$ cat src/rtl/barrel_shift_pkg.sv
// barrel_shift_pkg: shift-mode encodings and the width legality check shared by the shifter.
package barrel_shift_pkg;
    localparam logic [1:0] MODE_LSL = 2'b00;
    localparam logic [1:0] MODE_LSR = 2'b01;
    localparam logic [1:0] MODE_ASR = 2'b10;
    localparam logic [1:0] MODE_ROL = 2'b11;

    function automatic bit width_ok(input int w);
        return w >= 2 && (w & (w - 1)) == 0;
    endfunction
endpackage

$ cat src/rtl/barrel_shift_stage.sv
// barrel_shift_stage: conditional shift by 2**STAGE followed by the stage register.
module barrel_shift_stage
    import barrel_shift_pkg::*;
#(
    parameter int WIDTH = 16,
    parameter int TAG_W = 4,
    parameter int STAGE = 0,
    localparam int SHW = $clog2(WIDTH)
) (
    input  logic             clk,
    input  logic             rst,
    input  logic             en,
    input  logic             in_valid,
    input  logic [WIDTH-1:0] in_data,
    input  logic [SHW-1:0]   in_amt,
    input  logic [1:0]       in_mode,
    input  logic [TAG_W-1:0] in_tag,
    output logic             out_valid,
    output logic [WIDTH-1:0] out_data,
    output logic [SHW-1:0]   out_amt,
    output logic [1:0]       out_mode,
    output logic [TAG_W-1:0] out_tag
);
    localparam int S = 1 << STAGE;

    logic [WIDTH-1:0] asr;
    logic [WIDTH-1:0] shifted;

    // Kept apart from the mux so the unsigned mux arms cannot turn >>> into a logical shift.
    always_comb asr = $signed(in_data) >>> S;

    always_comb
        shifted = !in_amt[STAGE]         ? in_data :
                  (in_mode == MODE_LSL)  ? in_data << S :
                  (in_mode == MODE_LSR)  ? in_data >> S :
                  (in_mode == MODE_ASR)  ? asr :
                                           (in_data << S) | (in_data >> (WIDTH - S));

    always_ff @(posedge clk) begin
        if (!rst) begin
            out_valid <= 1'b0;
            out_data  <= '0;
            out_amt   <= '0;
            out_mode  <= '0;
            out_tag   <= '0;
        end else if (en) begin
            out_valid <= in_valid;
            out_data  <= shifted;
            out_amt   <= in_amt;
            out_mode  <= in_mode;
            out_tag   <= in_tag;
        end
    end
endmodule

$ cat src/rtl/pipelined_barrel_shifter.sv
// pipelined_barrel_shifter: log2(WIDTH)-stage shifter (LSL/LSR/ASR/ROL) with a global-stall handshake.
module pipelined_barrel_shifter
    import barrel_shift_pkg::*;
#(
    parameter int WIDTH = 16,
    parameter int TAG_W = 4,
    localparam int SHW = $clog2(WIDTH)
) (
    input  logic             clk,
    input  logic             rst,
    input  logic             in_valid,
    output logic             in_ready,
    input  logic [WIDTH-1:0] in_data,
    input  logic [SHW-1:0]   in_amt,
    input  logic [1:0]       in_mode,
    input  logic [TAG_W-1:0] in_tag,
    output logic             out_valid,
    input  logic             out_ready,
    output logic [WIDTH-1:0] out_data,
    output logic [TAG_W-1:0] out_tag
);
    if (!width_ok(WIDTH) || TAG_W < 1) begin : g_bad_params
        $error("pipelined_barrel_shifter: WIDTH must be a power of two >= 2 and TAG_W >= 1");
    end

    logic             en;
    logic             v [SHW+1];
    logic [WIDTH-1:0] d [SHW+1];
    logic [SHW-1:0]   a [SHW+1];
    logic [1:0]       m [SHW+1];
    logic [TAG_W-1:0] t [SHW+1];

    // The whole pipe moves together; it only freezes when the output is held.
    assign en       = out_ready | ~out_valid;
    assign in_ready = en;

    assign v[0] = in_valid;
    assign d[0] = in_data;
    assign a[0] = in_amt;
    assign m[0] = in_mode;
    assign t[0] = in_tag;

    for (genvar k = 0; k < SHW; k++) begin : g_stage
        barrel_shift_stage #(.WIDTH(WIDTH), .TAG_W(TAG_W), .STAGE(k)) u_stage (
            .clk      (clk),
            .rst      (rst),
            .en       (en),
            .in_valid (v[k]),
            .in_data  (d[k]),
            .in_amt   (a[k]),
            .in_mode  (m[k]),
            .in_tag   (t[k]),
            .out_valid(v[k+1]),
            .out_data (d[k+1]),
            .out_amt  (a[k+1]),
            .out_mode (m[k+1]),
            .out_tag  (t[k+1])
        );
    end

    assign out_valid = v[SHW];
    assign out_data  = d[SHW];
    assign out_tag   = t[SHW];
endmodule
$ cat config.mk
export PLATFORM = asap7
export DESIGN_NAME = pipelined_barrel_shifter
export DESIGN_NICKNAME = d
export VERILOG_FILES = /design/src/rtl/barrel_shift_pkg.sv /design/src/rtl/barrel_shift_stage.sv /design/src/rtl/pipelined_barrel_shifter.sv
export SDC_FILE = /design/constraint.sdc
export NUM_CORES = 1
export LEC_CHECK = 0
export ABC_AREA = 1
export BUFFER_PORTS_ARGS = -buffer_cell BUFx2_ASAP7_75t_R
export CORE_MARGIN = 1
export CORE_UTILIZATION = 50
export CORNER = TC
export CTS_BUF_LIST = BUFx8_ASAP7_75t_R
export DETAILED_ROUTE_END_ITERATION = 7
export PLACE_DENSITY = 0.73
export SKIP_LAST_GASP = 1
export SYNTH_ARGS = -nofsm -noshare
export SYNTH_HDL_FRONTEND = slang
export SYNTH_SLANG_ARGS = --single-unit
export TNS_END_PERCENT = 50
$ cat constraint.sdc
# times in ps, capacitances in fF
create_clock -name clk -period 185 [get_ports clk]
set_input_delay 27.75 -clock clk [delete_from_list [all_inputs] [get_ports clk]]
set_output_delay 27.75 -clock clk [all_outputs]
set_load 5 [all_outputs]
After elaboration in Yosys (flattened, before gate mapping)
Index checks and enable logic that the tools add are counted.
- flip-flop bits (word level): 102
- input bits: 30
- output and inout port bits: 22
- word-level logic and storage cells: 52
- equality and inequality tests: 8
- multiplexer cells: 16
- bitwise logic cells: 6
- reductions and logical operators: 4
- operators with widths (kind ; number):
    $mux 16 ; 16
    $or 16x1->16 ; 1
    $or 16x2->16 ; 1
    $or 16x4->16 ; 1
    $or 16x8->16 ; 1
    $eq 2x1->1 const B ; 4
    $eq 2x2->1 const B ; 4
    $logic_not 2->1 ; 4
    $not 1->1 ; 1
    $or 1x1->1 ; 1

Logic depth before layout (Yosys ltp)
Gate-level depths: netlist (run 1).
- word-level depth: 5
- mapped depth: 6
- gate-level depth less buffers: 5

Modules after synthesis
From an unflattened synthesis (run 1), not the netlist that was laid out.
- cell total of the unflattened synthesis: 780
- area, all modules: 90.935 µm²
- by module, submodules not included (module ; instances ; cells an instance ; area an instance (µm²) ; seq. area each (µm²)):
    barrel_shift_stage at g_stage[0].u_stage ; 1 ; 197 ; 23.153 ; 7.873
    barrel_shift_stage at g_stage[1].u_stage ; 1 ; 199 ; 23.095 ; 7.873
    barrel_shift_stage at g_stage[2].u_stage ; 1 ; 198 ; 22.745 ; 7.873
    barrel_shift_stage at g_stage[3].u_stage ; 1 ; 184 ; 21.739 ; 7.873
    pipelined_barrel_shifter ; 1 ; 2 ; 0.204 ; 0.000

Least setup slack after synthesis (run 1)
OpenSTA, ideal clock, no wires.
- path type: register to register
- start point: register g_stage[3].u_stage.out_valid
- end point: register g_stage[1].u_stage.out_amt[2]
- library setup time: 21.1 ps
- data arrival time: 180.5 ps
- data required time: 163.9 ps
- setup slack: -16.6 ps
- stages on the path, launching flop included: 6
- path buffers: 2
- period minus slack after synthesis: 201.6 ps
- path through: DFFHQNx1 > NOR2x2 > BUFx2 > BUFx2 > AO21x1 > AOI21x1
- word-level cells in the longest chain between the ends: 2
- ends and longest elaborated chain (element ; RTL line ; text):
    from (decl) ; barrel_shift_stage.sv:18 ; output logic out_valid,
    from (signal assigned) ; barrel_shift_stage.sv:47 ; out_valid <= in_valid;
    $not 1->1 ; pipelined_barrel_shifter.sv:34 ; assign en = out_ready | ~out_valid;
    $or 1x1->1 ; pipelined_barrel_shifter.sv:34 ;
    to (signal assigned) ; barrel_shift_stage.sv:49 ; out_amt <= in_amt;
    to (decl) ; barrel_shift_stage.sv:20 ; output logic [SHW-1:0] out_amt,
Every way passes these cells.
A chain may end at the register's enable or synchronous reset.

Worst setup path in the final report (run 1)
- start point: register g_stage[3].u_stage.out_valid
- end point: output in_ready
- word-level cells in the longest chain between the ends: 2
- ends and longest elaborated chain (element ; RTL line ; text):
    $not 1->1 ; pipelined_barrel_shifter.sv:34 ;
    $or 1x1->1 ; pipelined_barrel_shifter.sv:34 ;
    to (decl) ; pipelined_barrel_shifter.sv:12 ; output logic in_ready,
Every way passes these cells.

==> metrics.md, run 1 <==
| Metric | Value |
|---|---|
| Status | `finished with violations` |
| Failing checks | `setup timing` |
| Syn Std Cell Area | `80.9 µm²` |
| Final Instance Area | `between 90 and 100 µm²` |
| Min-Delay Path Class | `primary input to flip-flop` |
| Clock latency on the worst-skew pair | `57 ps` |
| Max-cap violations | `0` |
| Minimum clock period | `216 ps` |
| Gr busiest metal | `M2` |
| Die Ht | `14.7 µm` |
| I/O Buffers | `51` |
| Gate power share | `22.7%` |
| Final Hold Fails | `0` |
| Clock power share | `between 20% and 30%` |
| Slew at the pin with the worst max-slew slack | `slightly above 90 ps` |
| Synth Area per Inst | `roughly 0.12 µm²` |
| GRT M2 Usage | `between 10% and 20%` |
| Reg2reg end | `g_stage[0].u_stage.out_data[3]` |
| Yosys reg bits | `96` |
| Root Driver | `BUFx8` |
| Post-route setup TNS | `-1738 ps` |
| Pwr Density | `between 15000 and 20000 nW/µm²` |
| Layout area overhead | `12.6%` |
| Drt total wl | `1440 µm` |
| Gpl congestion | `0.531` |
| Vias per cell | `6.77` |
| First-pass GRT wire length | `roughly 2500 µm` |
| Sink Count | `96` |
| Unrepaired setup endpoints after global routing | `true` |
| Sw frac | `32.0%` |
| Final ANT Viol Nets | `0` |
| First drt pass iteration count | `4` |
| H-tree levels | `3` |
| Period utilization | `117%` |
| Cell Rows | `46` |
| Max Clock Skew | `3.87 ps` |
| Worst setup SP type | `flip-flop` |
| # IOs | `52` |
| Antenna Diode Count | `0` |
| Fmax achieved | `4.62 GHz` |
| Largest fanout on the critical path | `3` |
| WHS Endpoint | `g_stage[0].u_stage.out_amt[3]` |
| Vias in the first global route | `around 5300` |
| Yosys Warn Count | `1` |
| Leakage | `82.8 nW` |
| Most common cell after layout, fill and taps aside | `AOI21x1` |
| Total number of vias | `5494` |
| Core ar. | `approximately 160 µm²` |
| Gr usage total | `8.66%` |
| GRT Residual Overflow | `0` |
| Slew Limit Fails | `0` |
| Post-route DRC | `0` |
| Worst r2r src | `g_stage[3].u_stage.out_valid` |
| Dpl cell area | `around 85 µm²` |
| Fin util | `57.8%` |
| Final setup fails | `98` |
| Arr. time, crit path | `189 ps` |
| DR WL/cell | `1.77 µm` |
| Die ar. | `217 µm²` |
| Hold Crit Depth | `2` |
| Sequential area share after synthesis | `approximately a third` |
| Synth area leader | `DFFHQNx1` |
| Worst Path Required | `about 160 ps` |
| CP Class | `flip-flop to primary output` |
| Synth Net Count | `700` |
| Worst Slack Setup Final | `-31.3 ps` |
| Num CTS Buffers | `9` |
| R2R setup slack | `-30 ps` |
| Initial DRC Count | `47` |
| Nets | `744` |
| Worst setup EP type | `primary output` |
| Total chip power | `1.49 mW` |
| DP Wirelength | `a little over 1000 µm` |
| CTS tree | `done` |
| Share of the synthesized area in the top cell type | `34.6%` |
| Internal Pwr Total | `around 1.0 mW` |
| M4 GRT Util | `roughly 1.9%` |
| Largest net degree at the start of global routing | `46` |
| DP Worst Slack | `-19.0 ps` |
| Hold wc startpoint | `in_amt[3]` |
| Switch Pwr | `477 µW` |
| Die width | `around 15 µm` |
| Max_slew headroom | `71.1%` |
| Peak VDD IR | `5.08 mV` |
| M3 Use GR | `18.3%` |
| CTS clk-pin slew, worst paths | `~20 ps` |
| Most frequent cells in the layout | `AOI21x1 (120), NAND2x1 (96), DFFHQNx1 (96)` |
| Clk buf depth | `2` |
| Share of cells above drive strength 1 | `29.1%` |
| Top cells by area, synth | `DFFHQNx1 (35%), AOI21x1 (17%), NAND2x1 (10%), OA21x2 (9.3%), AO21x1 (9.2%)` |
| Sequential power share | `48.0%` |
| Reg2Reg Depth | `5` |
| Synth unique cells | `21` |
| Post-Synthesis Cells | `670` |
| Initial core utilization | `51.3%` |
==> cell usage after synthesis, drive strengths merged <==
cell type / number
NAND2: 96
BUF: 68
DFFHQN: 96
NOR2: 8
INV: 74
AND3: 10
OA21: 74
XOR2: 3
AO21: 85
AOI21: 120
XNOR2: 3
OA211: 7
OAI21: 25
OR3: 1
==> state kept, by name, summed over array words and instances (netlist names) <==
| register | count |
|---|---|
| g_stage.u_stage.out_amt | 6 |
| g_stage.u_stage.out_data | 64 |
| g_stage.u_stage.out_mode | 6 |
| g_stage.u_stage.out_tag | 16 |
| g_stage.u_stage.out_valid | 4 |
==> cell type report <==
cell class | instances | area [µm²]
sequential | 96 | 28.0
timing repair buffer | 100 | 9.93
clock inverter | 7 | 1.57
clock buffer | 9 | 1.57
fill | 824 | 66.5
tap | 92 | 2.68
multi-input combinational | 433 | 44.1
inverter | 74 | 3.30
==> kinds of logic (layout without fill, tap and decap cells) <==
group / after synthesis / count (layout) / synth area share (%)
AO/OA/AOI/OAI: 311 / 311 / 40.4
XOR/XNOR: 6 / 7 / 1.19
buffers and inverters: 142 / 190 / 11.3
flip-flops: 96 / 96 / 34.6
AND/OR/NAND/NOR: 115 / 115 / 12.5
==> worst max-delay path, cell delays in order, from the launching register on <==
cell and delay (ps):
DFFHQNx1 63, NOR2x2 19, INVx3 13, BUFx12f 19, BUFx12f 17
==> what timing repair did <==
action / CTS / global route
hold endpoints to repair: 3 / 3
endpoints found under the setup margin: 87 / 111
hold buffers: 3 / 3
setup buffers: 7 / 0
cloned: 5 / 0
gates resized for setup: 17 / 1
pin swaps: 5 / 26
==> how the worst max path moves through the flow <==
stage	end	start	cells after the start
CTS	in_ready	g_stage[3].u_stage.out_valid	4
finish	in_ready	g_stage[3].u_stage.out_valid	4
global placement	g_stage[2].u_stage.out_mode[1]	g_stage[3].u_stage.out_valid	4
floorplan	g_stage[1].u_stage.out_data[12]	g_stage[0].u_stage.out_mode[0]	6
global route	in_ready	g_stage[3].u_stage.out_valid	4
detailed placement	g_stage[2].u_stage.out_mode[1]	g_stage[3].u_stage.out_valid	4
==> power groups by stage <==
stage                     logic, mW  clock network [mW]  registers, mW
after floorplan               0.294                   0          0.729
after global placement        0.320                   0          0.737
after detailed placement      0.323                   0          0.738
after CTS                     0.337               0.441          0.715
after global routing          0.354               0.462          0.717
final                         0.337               0.437          0.714
==> metal layers <==
metal	wire length [µm]	up-vias
M7	0	-
M6	0	0
M5	44	0
M4	76	42
M3	754	177
M2	564	2987
M1	-	2288
==> stage by stage <==
step           hold WS, ps  std cells
3_5_place_dp          51.6        777
3_3_place_gp          51.2        777
2_1_floorplan         35.3        670
5_1_grt              0.560        811
6_report              2.67        811
4_1_cts              0.162        808
(Power assumes the default switching activity.)
==> inputs of run 2 (changes only) <==
--- a/config.mk
+++ b/config.mk
@@ -7,12 +7,13 @@
 export LEC_CHECK = 0
 export ABC_AREA = 1
 export BUFFER_PORTS_ARGS = -buffer_cell BUFx2_ASAP7_75t_R
+export CAP_MARGIN = 20
 export CORE_MARGIN = 1
-export CORE_UTILIZATION = 50
+export CORE_UTILIZATION = 35
 export CORNER = TC
 export CTS_BUF_LIST = BUFx8_ASAP7_75t_R
 export DETAILED_ROUTE_END_ITERATION = 7
-export PLACE_DENSITY = 0.73
+export HOLD_SLACK_MARGIN = 6.0
 export SKIP_LAST_GASP = 1
 export SYNTH_ARGS = -nofsm -noshare
 export SYNTH_HDL_FRONTEND = slang
==> run 2 against run 1 <==
The run still ends with setup timing unresolved. Register-to-register slack improved by 13 ps. Final area fell by 0.21%. Sequential power barely moved. Hold slack improved by 8.4 ps. Cell count rose by 3.5%. Critical path type is now flip-flop to flip-flop. Critical endpoint is now g_stage[1].u_stage.out_data[10].
==> metrics.md, run 2 (synthesis results as in run 1) <==
| Metric | Value |
|---|---|
| Status | `finished with violations` |
| Failing checks | `setup timing` |
| CTS clk-pin slew, worst paths | `18 ps (about the same)` |
| CP Class | `flip-flop to flip-flop` |
| CP max stage delay | `79 ps (+16 ps)` |
| First drt pass iteration count | `4 (unchanged)` |
| Clk buf depth | `2 (unchanged)` |
| Largest fanout on the critical path | `7 (+4)` |
| H-tree levels | `3 (unchanged)` |
| Root Driver | `BUFx8` |
| Min-Delay Path Class | `primary input to flip-flop` |
| Slew Limit Fails | `0 (unchanged)` |
| Most Frequent Cell on Critical Path | `AOI21x1` |
| Drt total wl | `1450 µm (+1.0%)` |
| Final ANT Viol Nets | `0 (unchanged)` |
| CP top delay family | `flip-flops` |
| # IOs | `52 (unchanged)` |
| M3 Use GR | `12.4% (-5.9 points)` |
| Hold_ws | `11.0 ps (+8.37 ps)` |
| Max Clock Skew | `4.32 ps (+0.446 ps)` |
| Antenna Diode Count | `0 (unchanged)` |
| Final Hold Fails | `0 (unchanged)` |
| Final Instance Area | `91.0 µm² (-0.21%)` |
| Registers with the most flip-flops | `g_stage.u_stage.out_data x64, g_stage.u_stage.out_tag x16` |
| Gpl congestion | `0.572 (+7.7%)` |
| Most common cell after layout, fill and taps aside | `AOI21x1` |
| Nets | `752 (+1.1%)` |
| DP Worst Slack | `-21.5 ps (-2.44 ps)` |
| CTS tree | `done` |
| Cell chain of the critical path | `XNOR2x2, AOI21x1, NAND2x1, AOI21x1` |
| Pwr Density | `16000 nW/µm² (-1.9%)` |
| Vias in the first global route | `5256 (-0.23%)` |
| Period utilization | `109% (-7.8 points)` |
| Most frequent cells in the layout | `AOI21x1 (120), NAND2x1 (96), DFFHQNx1 (96)` |
| Sink Count | `96 (unchanged)` |
| Layout area overhead | `12.4%` |
| Initial core utilization | `35.3% (-16 points)` |
| Share of cells above drive strength 1 | `29.8% (+0.78 points)` |
| Num CTS Buffers | `9 (unchanged)` |
| Sw frac | `31.4% (-0.61 points)` |
| First-pass GRT wire length | `2480 µm (+0.86%)` |
| M4 GRT Util | `1.71% (-0.18 points)` |
| Clock latency on the worst-skew pair | `57 ps (about the same)` |
| Crit-path slowest cell | `DFFHQNx1` |
| Post-route DRC | `0 (unchanged)` |
| Arr. time, crit path | `245 ps (+56 ps)` |
| Worst Slack Setup Final | `-17.0 ps (+14.3 ps)` |
| Gate power share | `22.7% (about the same)` |
| Sequential power share | `49.1% (+1.1 points)` |
| Unrepaired setup endpoints after global routing | `true` |
| Max-cap violations | `0 (unchanged)` |
| Final setup fails | `98 (unchanged)` |
| Gr busiest metal | `M2` |
| DP Wirelength | `1130 µm (+10%)` |
| Die width | `17.2 µm (+17%)` |
| Die Ht | `17.2 µm (+17%)` |
| Largest register FFs | `64 (unchanged)` |
| Dpl cell area | `86.8 µm² (+1.8%)` |
| Minimum clock period | `202 ps (-14.3 ps)` |
| R2R setup slack | `-17 ps (+13 ps)` |
| Die ar. | `296 µm² (+37%)` |
| Fmax achieved | `4.95 GHz (+7.1%)` |
| Total number of vias | `5405 (-1.6%)` |
| GRT M2 Usage | `14.4% (-4.4 points)` |
| Clock power share | `28.2% (-1.2 points)` |
| Switch Pwr | `458 µW (-4.0%)` |
| Cell Rows | `56 (+22%)` |
| Biggest register | `g_stage.u_stage.out_data` |
| Slew at the pin with the worst max-slew slack | `90.1 ps (-2.45 ps)` |
| Vias per cell | `6.44 (-4.9%)` |
| Largest net degree at the start of global routing | `31 (-33%)` |
| DR WL/cell | `1.73 µm (-2.3%)` |
| Crit path buffers/inverters | `0 (-3)` |
| Leakage | `82.0 nW (-0.93%)` |
| I/O Buffers | `51 (unchanged)` |
| Gr usage total | `6.21% (-2.5 points)` |
| GRT Residual Overflow | `0 (unchanged)` |
| Max_slew headroom | `71.8% (+0.77 points)` |
| Worst setup SP type | `flip-flop` |
| Core ar. | `229 µm² (+46%)` |
| Peak VDD IR | `4.64 mV (-8.6%)` |
| Initial DRC Count | `46 (-2.1%)` |
| Internal Pwr Total | `1000 µW (-1.2%)` |
| Worst setup EP type | `flip-flop` |
| Worst Path Required | `228 ps (+70 ps)` |
## run 2: stage by stage
step | setup TNS (ps) | util (%) | total power, mW | instances
2_1_floorplan | -683 | - | 1.02 | 670
3_3_place_gp | -1106 | 37.8 | 1.06 | 809
3_5_place_dp | -1257 | 37.8 | 1.06 | 809
4_1_cts | -1095 | 39.6 | 1.47 | 839
5_1_grt | -1739 | 39.6 | 1.50 | 839
6_report | -1055 | 39.6 | 1.46 | 839
## run 2: timing repair
action                     CTS  global route
setup buffers                3             0
hold endpoints to repair     8             0
pin swaps                    4             1
setup endpoints to repair   95           110
hold buffers                 8             0
cloned                       3             0
gates resized for setup     14             2
## run 2: worst paths after layout
| check | from | end | cells past startpoint |
|---|---|---|---|
| max reg2reg | g_stage[0].u_stage.out_mode[1] | g_stage[1].u_stage.out_data[10] | 4 |
| min reg2reg | g_stage[1].u_stage.out_amt[3] | g_stage[2].u_stage.out_amt[3] | 1 |
| max | g_stage[0].u_stage.out_mode[1] | g_stage[1].u_stage.out_data[10] | 4 |
| min | in_amt[1] | g_stage[0].u_stage.out_amt[1] | 3 |
## run 2: final cells by class
cell class	count	area [µm²]
timing repair buffer	107	9.72
multi-input combinational	434	44.3
clock buffer	9	1.57
tap	112	3.27
fill	1143	138
inverter	74	3.35
clock inverter	7	0.773
sequential	96	28.0
## run 2: tightest hold or removal path, stage by stage
cell and delay (ps):
BUFx2 15, OA21x2 22, OA21x2 15
## run 2: power groups by stage
| stage | Sequential, mW | Clock, mW | Combinational [mW] |
|---|---|---|---|
| global route | 0.720 | 0.434 | 0.348 |
| CTS | 0.718 | 0.416 | 0.332 |
| floorplan | 0.729 | 0 | 0.294 |
| global placement | 0.739 | 0 | 0.320 |
| detailed placement | 0.739 | 0 | 0.323 |
| finish | 0.716 | 0.411 | 0.330 |
## run 2: metal layers
metal / part of all wire (%) / routed length [µm]
M7: 0 / 0
M2: 43 / 618
M3: 50 / 729
M5: 2.0 / 29
M4: 5.3 / 77
M6: 0 / 0
==> inputs of run 3 (changes only) <==
==> constraint.sdc (replaced) <==
# times in ps, capacitances in fF
create_clock -name clk -period 185 [get_ports clk]
set_input_delay 9.25 -clock clk [delete_from_list [all_inputs] [get_ports clk]]
set_output_delay 9.25 -clock clk [all_outputs]
set_load 5 [all_outputs]
==> run 3 against run 2 <==
Largest cell class unchanged. Core utilization increased by 1.5 points. Worst setup slack got worse by 4.0 ps. Sequential power barely moved. Largest power group unchanged. Final area rose by 3.7%. The flow still finishes with violations (setup timing). Global-route usage rose by 0.56 points. Clock-buffer cell count grew 1.
==> metrics.md, run 3 (synthesis results as in run 1) <==
| Metric | Value |
|---|---|
| # IOs | `52 (unchanged)` |
| CP max stage delay | `63 ps (-16 ps)` |
| M4 WL | `77 µm (unchanged)` |
| Initial DRC Count | `63 (+37%)` |
| Largest register FFs | `64 (unchanged)` |
| Initial core utilization | `35.3% (unchanged)` |
| H-tree levels | `3 (unchanged)` |
| Worst setup EP type | `flip-flop` |
| DP Wirelength | `1080 µm (-4.9%)` |
| Status | `finished with violations` |
| Drt total wl | `1570 µm (+7.8%)` |
| Registers with the most flip-flops | `g_stage.u_stage.out_data x64, g_stage.u_stage.out_tag x16` |
| Gpl congestion | `0.572 (about the same)` |
| Die ar. | `296 µm² (unchanged)` |
| Antenna Diode Count | `0 (unchanged)` |
| DP Worst Slack | `-17.3 ps (+4.16 ps)` |
| Layout area overhead | `16.6%` |
| Core ar. | `229 µm² (unchanged)` |
| First drt pass iteration count | `3 (-1)` |
| DR WL/cell | `1.82 µm (+5.1%)` |
| Gr usage total | `6.77% (+0.56 points)` |
| Largest net degree at the start of global routing | `60 (+94%)` |
| M3 WL | `780 µm (+7.0%)` |
| CTS tree | `done` |
| Post-route setup TNS | `-1582 ps (-527 ps)` |
| Final Hold Fails | `0 (unchanged)` |
| Post-route DRC | `0 (unchanged)` |
| Fillers | `1161 (+1.6%)` |
| Crit path buffers/inverters | `3 (+3)` |
| Vias per cell | `6.46 (+0.33%)` |
| Worst Slack Setup Final | `-21.0 ps (-3.97 ps)` |
| Total number of vias | `5565 (+3.0%)` |
| Area of the multi-input gates | `43.9 µm² (-0.79%)` |
| M2 wire length | `681 µm (+10%)` |
| Max Clock Skew | `4.78 ps (+0.459 ps)` |
| Min-Delay Path Class | `primary input to flip-flop` |
| Cell chain of the critical path | `NOR2x2, INVx5, BUFx6f, BUFx12f, OA21x2, AOI21x1` |
| Pwr Density | `15900 nW/µm² (-0.84%)` |
| Register area | `28.0 µm² (unchanged)` |
| Peak VDD IR | `3.97 mV (-14%)` |
| Arr. time, crit path | `248 ps (+4 ps)` |
| Fmax achieved | `4.86 GHz (-1.9%)` |
| Leakage | `89.6 nW (+9.3%)` |
| Crit-path slowest cell | `DFFHQNx1` |
| First-pass GRT wire length | `2670 µm (+7.8%)` |
| Worst Path Required | `227 ps (about the same)` |
| Largest fanout on the critical path | `16 (+9)` |
| Die Ht | `17.2 µm (unchanged)` |
| Clock latency on the worst-skew pair | `57 ps (about the same)` |
| CP top delay family | `buffers and inverters` |
| I/O Buffers | `51 (unchanged)` |
| Most common cell after layout, fill and taps aside | `AOI21x1` |
| CP Class | `flip-flop to flip-flop` |
| Share of cells above drive strength 1 | `32.0% (+2.2 points)` |
| Fin util | `41.1% (+1.5 points)` |
| Final setup fails | `97 (-1.0%)` |
| Worst setup SP type | `flip-flop` |
| Root Driver | `BUFx8` |
| CTS clk-pin slew, worst paths | `21 ps (+3 ps)` |
| Period utilization | `111% (+2.1 points)` |
| Max_slew headroom | `71.6% (-0.24 points)` |
| Vias in the first global route | `5451 (+3.7%)` |
| Sink Count | `96 (unchanged)` |
| GRT Residual Overflow | `0 (unchanged)` |
| Clk buf depth | `2 (unchanged)` |
| Nets | `774 (+2.9%)` |
| Cell Rows | `56 (unchanged)` |
| Max-cap violations | `0 (unchanged)` |
| Num CTS Buffers | `9 (unchanged)` |
| Slew Limit Fails | `0 (unchanged)` |
| Most frequent cells in the layout | `AOI21x1 (120), DFFHQNx1 (96), NAND2x1 (95)` |
| Final ANT Viol Nets | `0 (unchanged)` |
| Slew at the pin with the worst max-slew slack | `90.9 ps (+0.771 ps)` |
| Die width | `17.2 µm (unchanged)` |
| Minimum clock period | `206 ps (+3.97 ps)` |
| R2R setup slack | `-21 ps (-4 ps)` |
| Failing checks | `setup timing` |
| Biggest register | `g_stage.u_stage.out_data` |
| Unrepaired setup endpoints after global routing | `true` |
run 3: final cells by class:
cell class | count | area share, %
Multi-Input combinational cell | 432 | 46.5
Inverter | 74 | 3.52
Timing Repair Buffer | 131 | 14.1
Tap cell | 112 | 3.46
Sequential cell | 96 | 29.7
Clock buffer | 10 | 1.85
Clock inverter | 6 | 0.834
run 3: per-stage QoR:
step                      std cells  power [mW]  area (µm²)  hold WS [ps]
after floorplan                 670        1.02        81.2          16.8
after global placement          795        1.05        85.6          41.3
after detailed placement        795        1.06        85.6          41.2
after CTS                       861        1.51        94.2          7.12
after global routing            861        1.55        94.3          7.90
final                           861        1.50        94.3          6.91
run 3: worst register-to-register path, stage by stage, from the launching register on:
cell	delay, ps
DFFHQNx1	63
NOR2x2	25
INVx5	12
BUFx6f	26
BUFx12f	28
OA21x2	26
AOI21x1	11
run 3: metal layers:
| layer | vias up | part of all wire, % | GRT usage (%) |
|---|---|---|---|
| M1 | 2348 | - | - |
| M2 | 3020 | 43 | 16.3 |
| M3 | 168 | 50 | 13.3 |
| M4 | 29 | 4.9 | 1.67 |
| M5 | 0 | 1.8 | 1.72 |
| M6 | 0 | 0 | 0 |
| M7 | - | 0 | 0 |
run 3: timing repair:
item | CTS | global route
cloned | 7 | 0
hold endpoints to repair | 26 | 0
gates resized for setup | 18 | 3
endpoints found under the setup margin | 96 | 97
setup buffers | 6 | 0
pin swaps | 16 | 1
hold buffers | 37 | 0
run 3: power breakdown:
group,total [mW],switching (mW),internal [mW],leakage (nW)
logic,0.344,0.187,0.157,65.0
registers,0.715,0.0451,0.669,21.5
clock network,0.441,0.237,0.205,3.16
run 3: final timing paths:
check                           startpoint                              to  depth (start not counted)
max           g_stage[3].u_stage.out_valid  g_stage[1].u_stage.out_data[6]                          6
min                                    rst    g_stage[3].u_stage.out_valid                          4
max reg2reg   g_stage[3].u_stage.out_valid  g_stage[1].u_stage.out_data[6]                          6
min reg2reg  g_stage[1].u_stage.out_tag[2]   g_stage[2].u_stage.out_tag[2]                          1
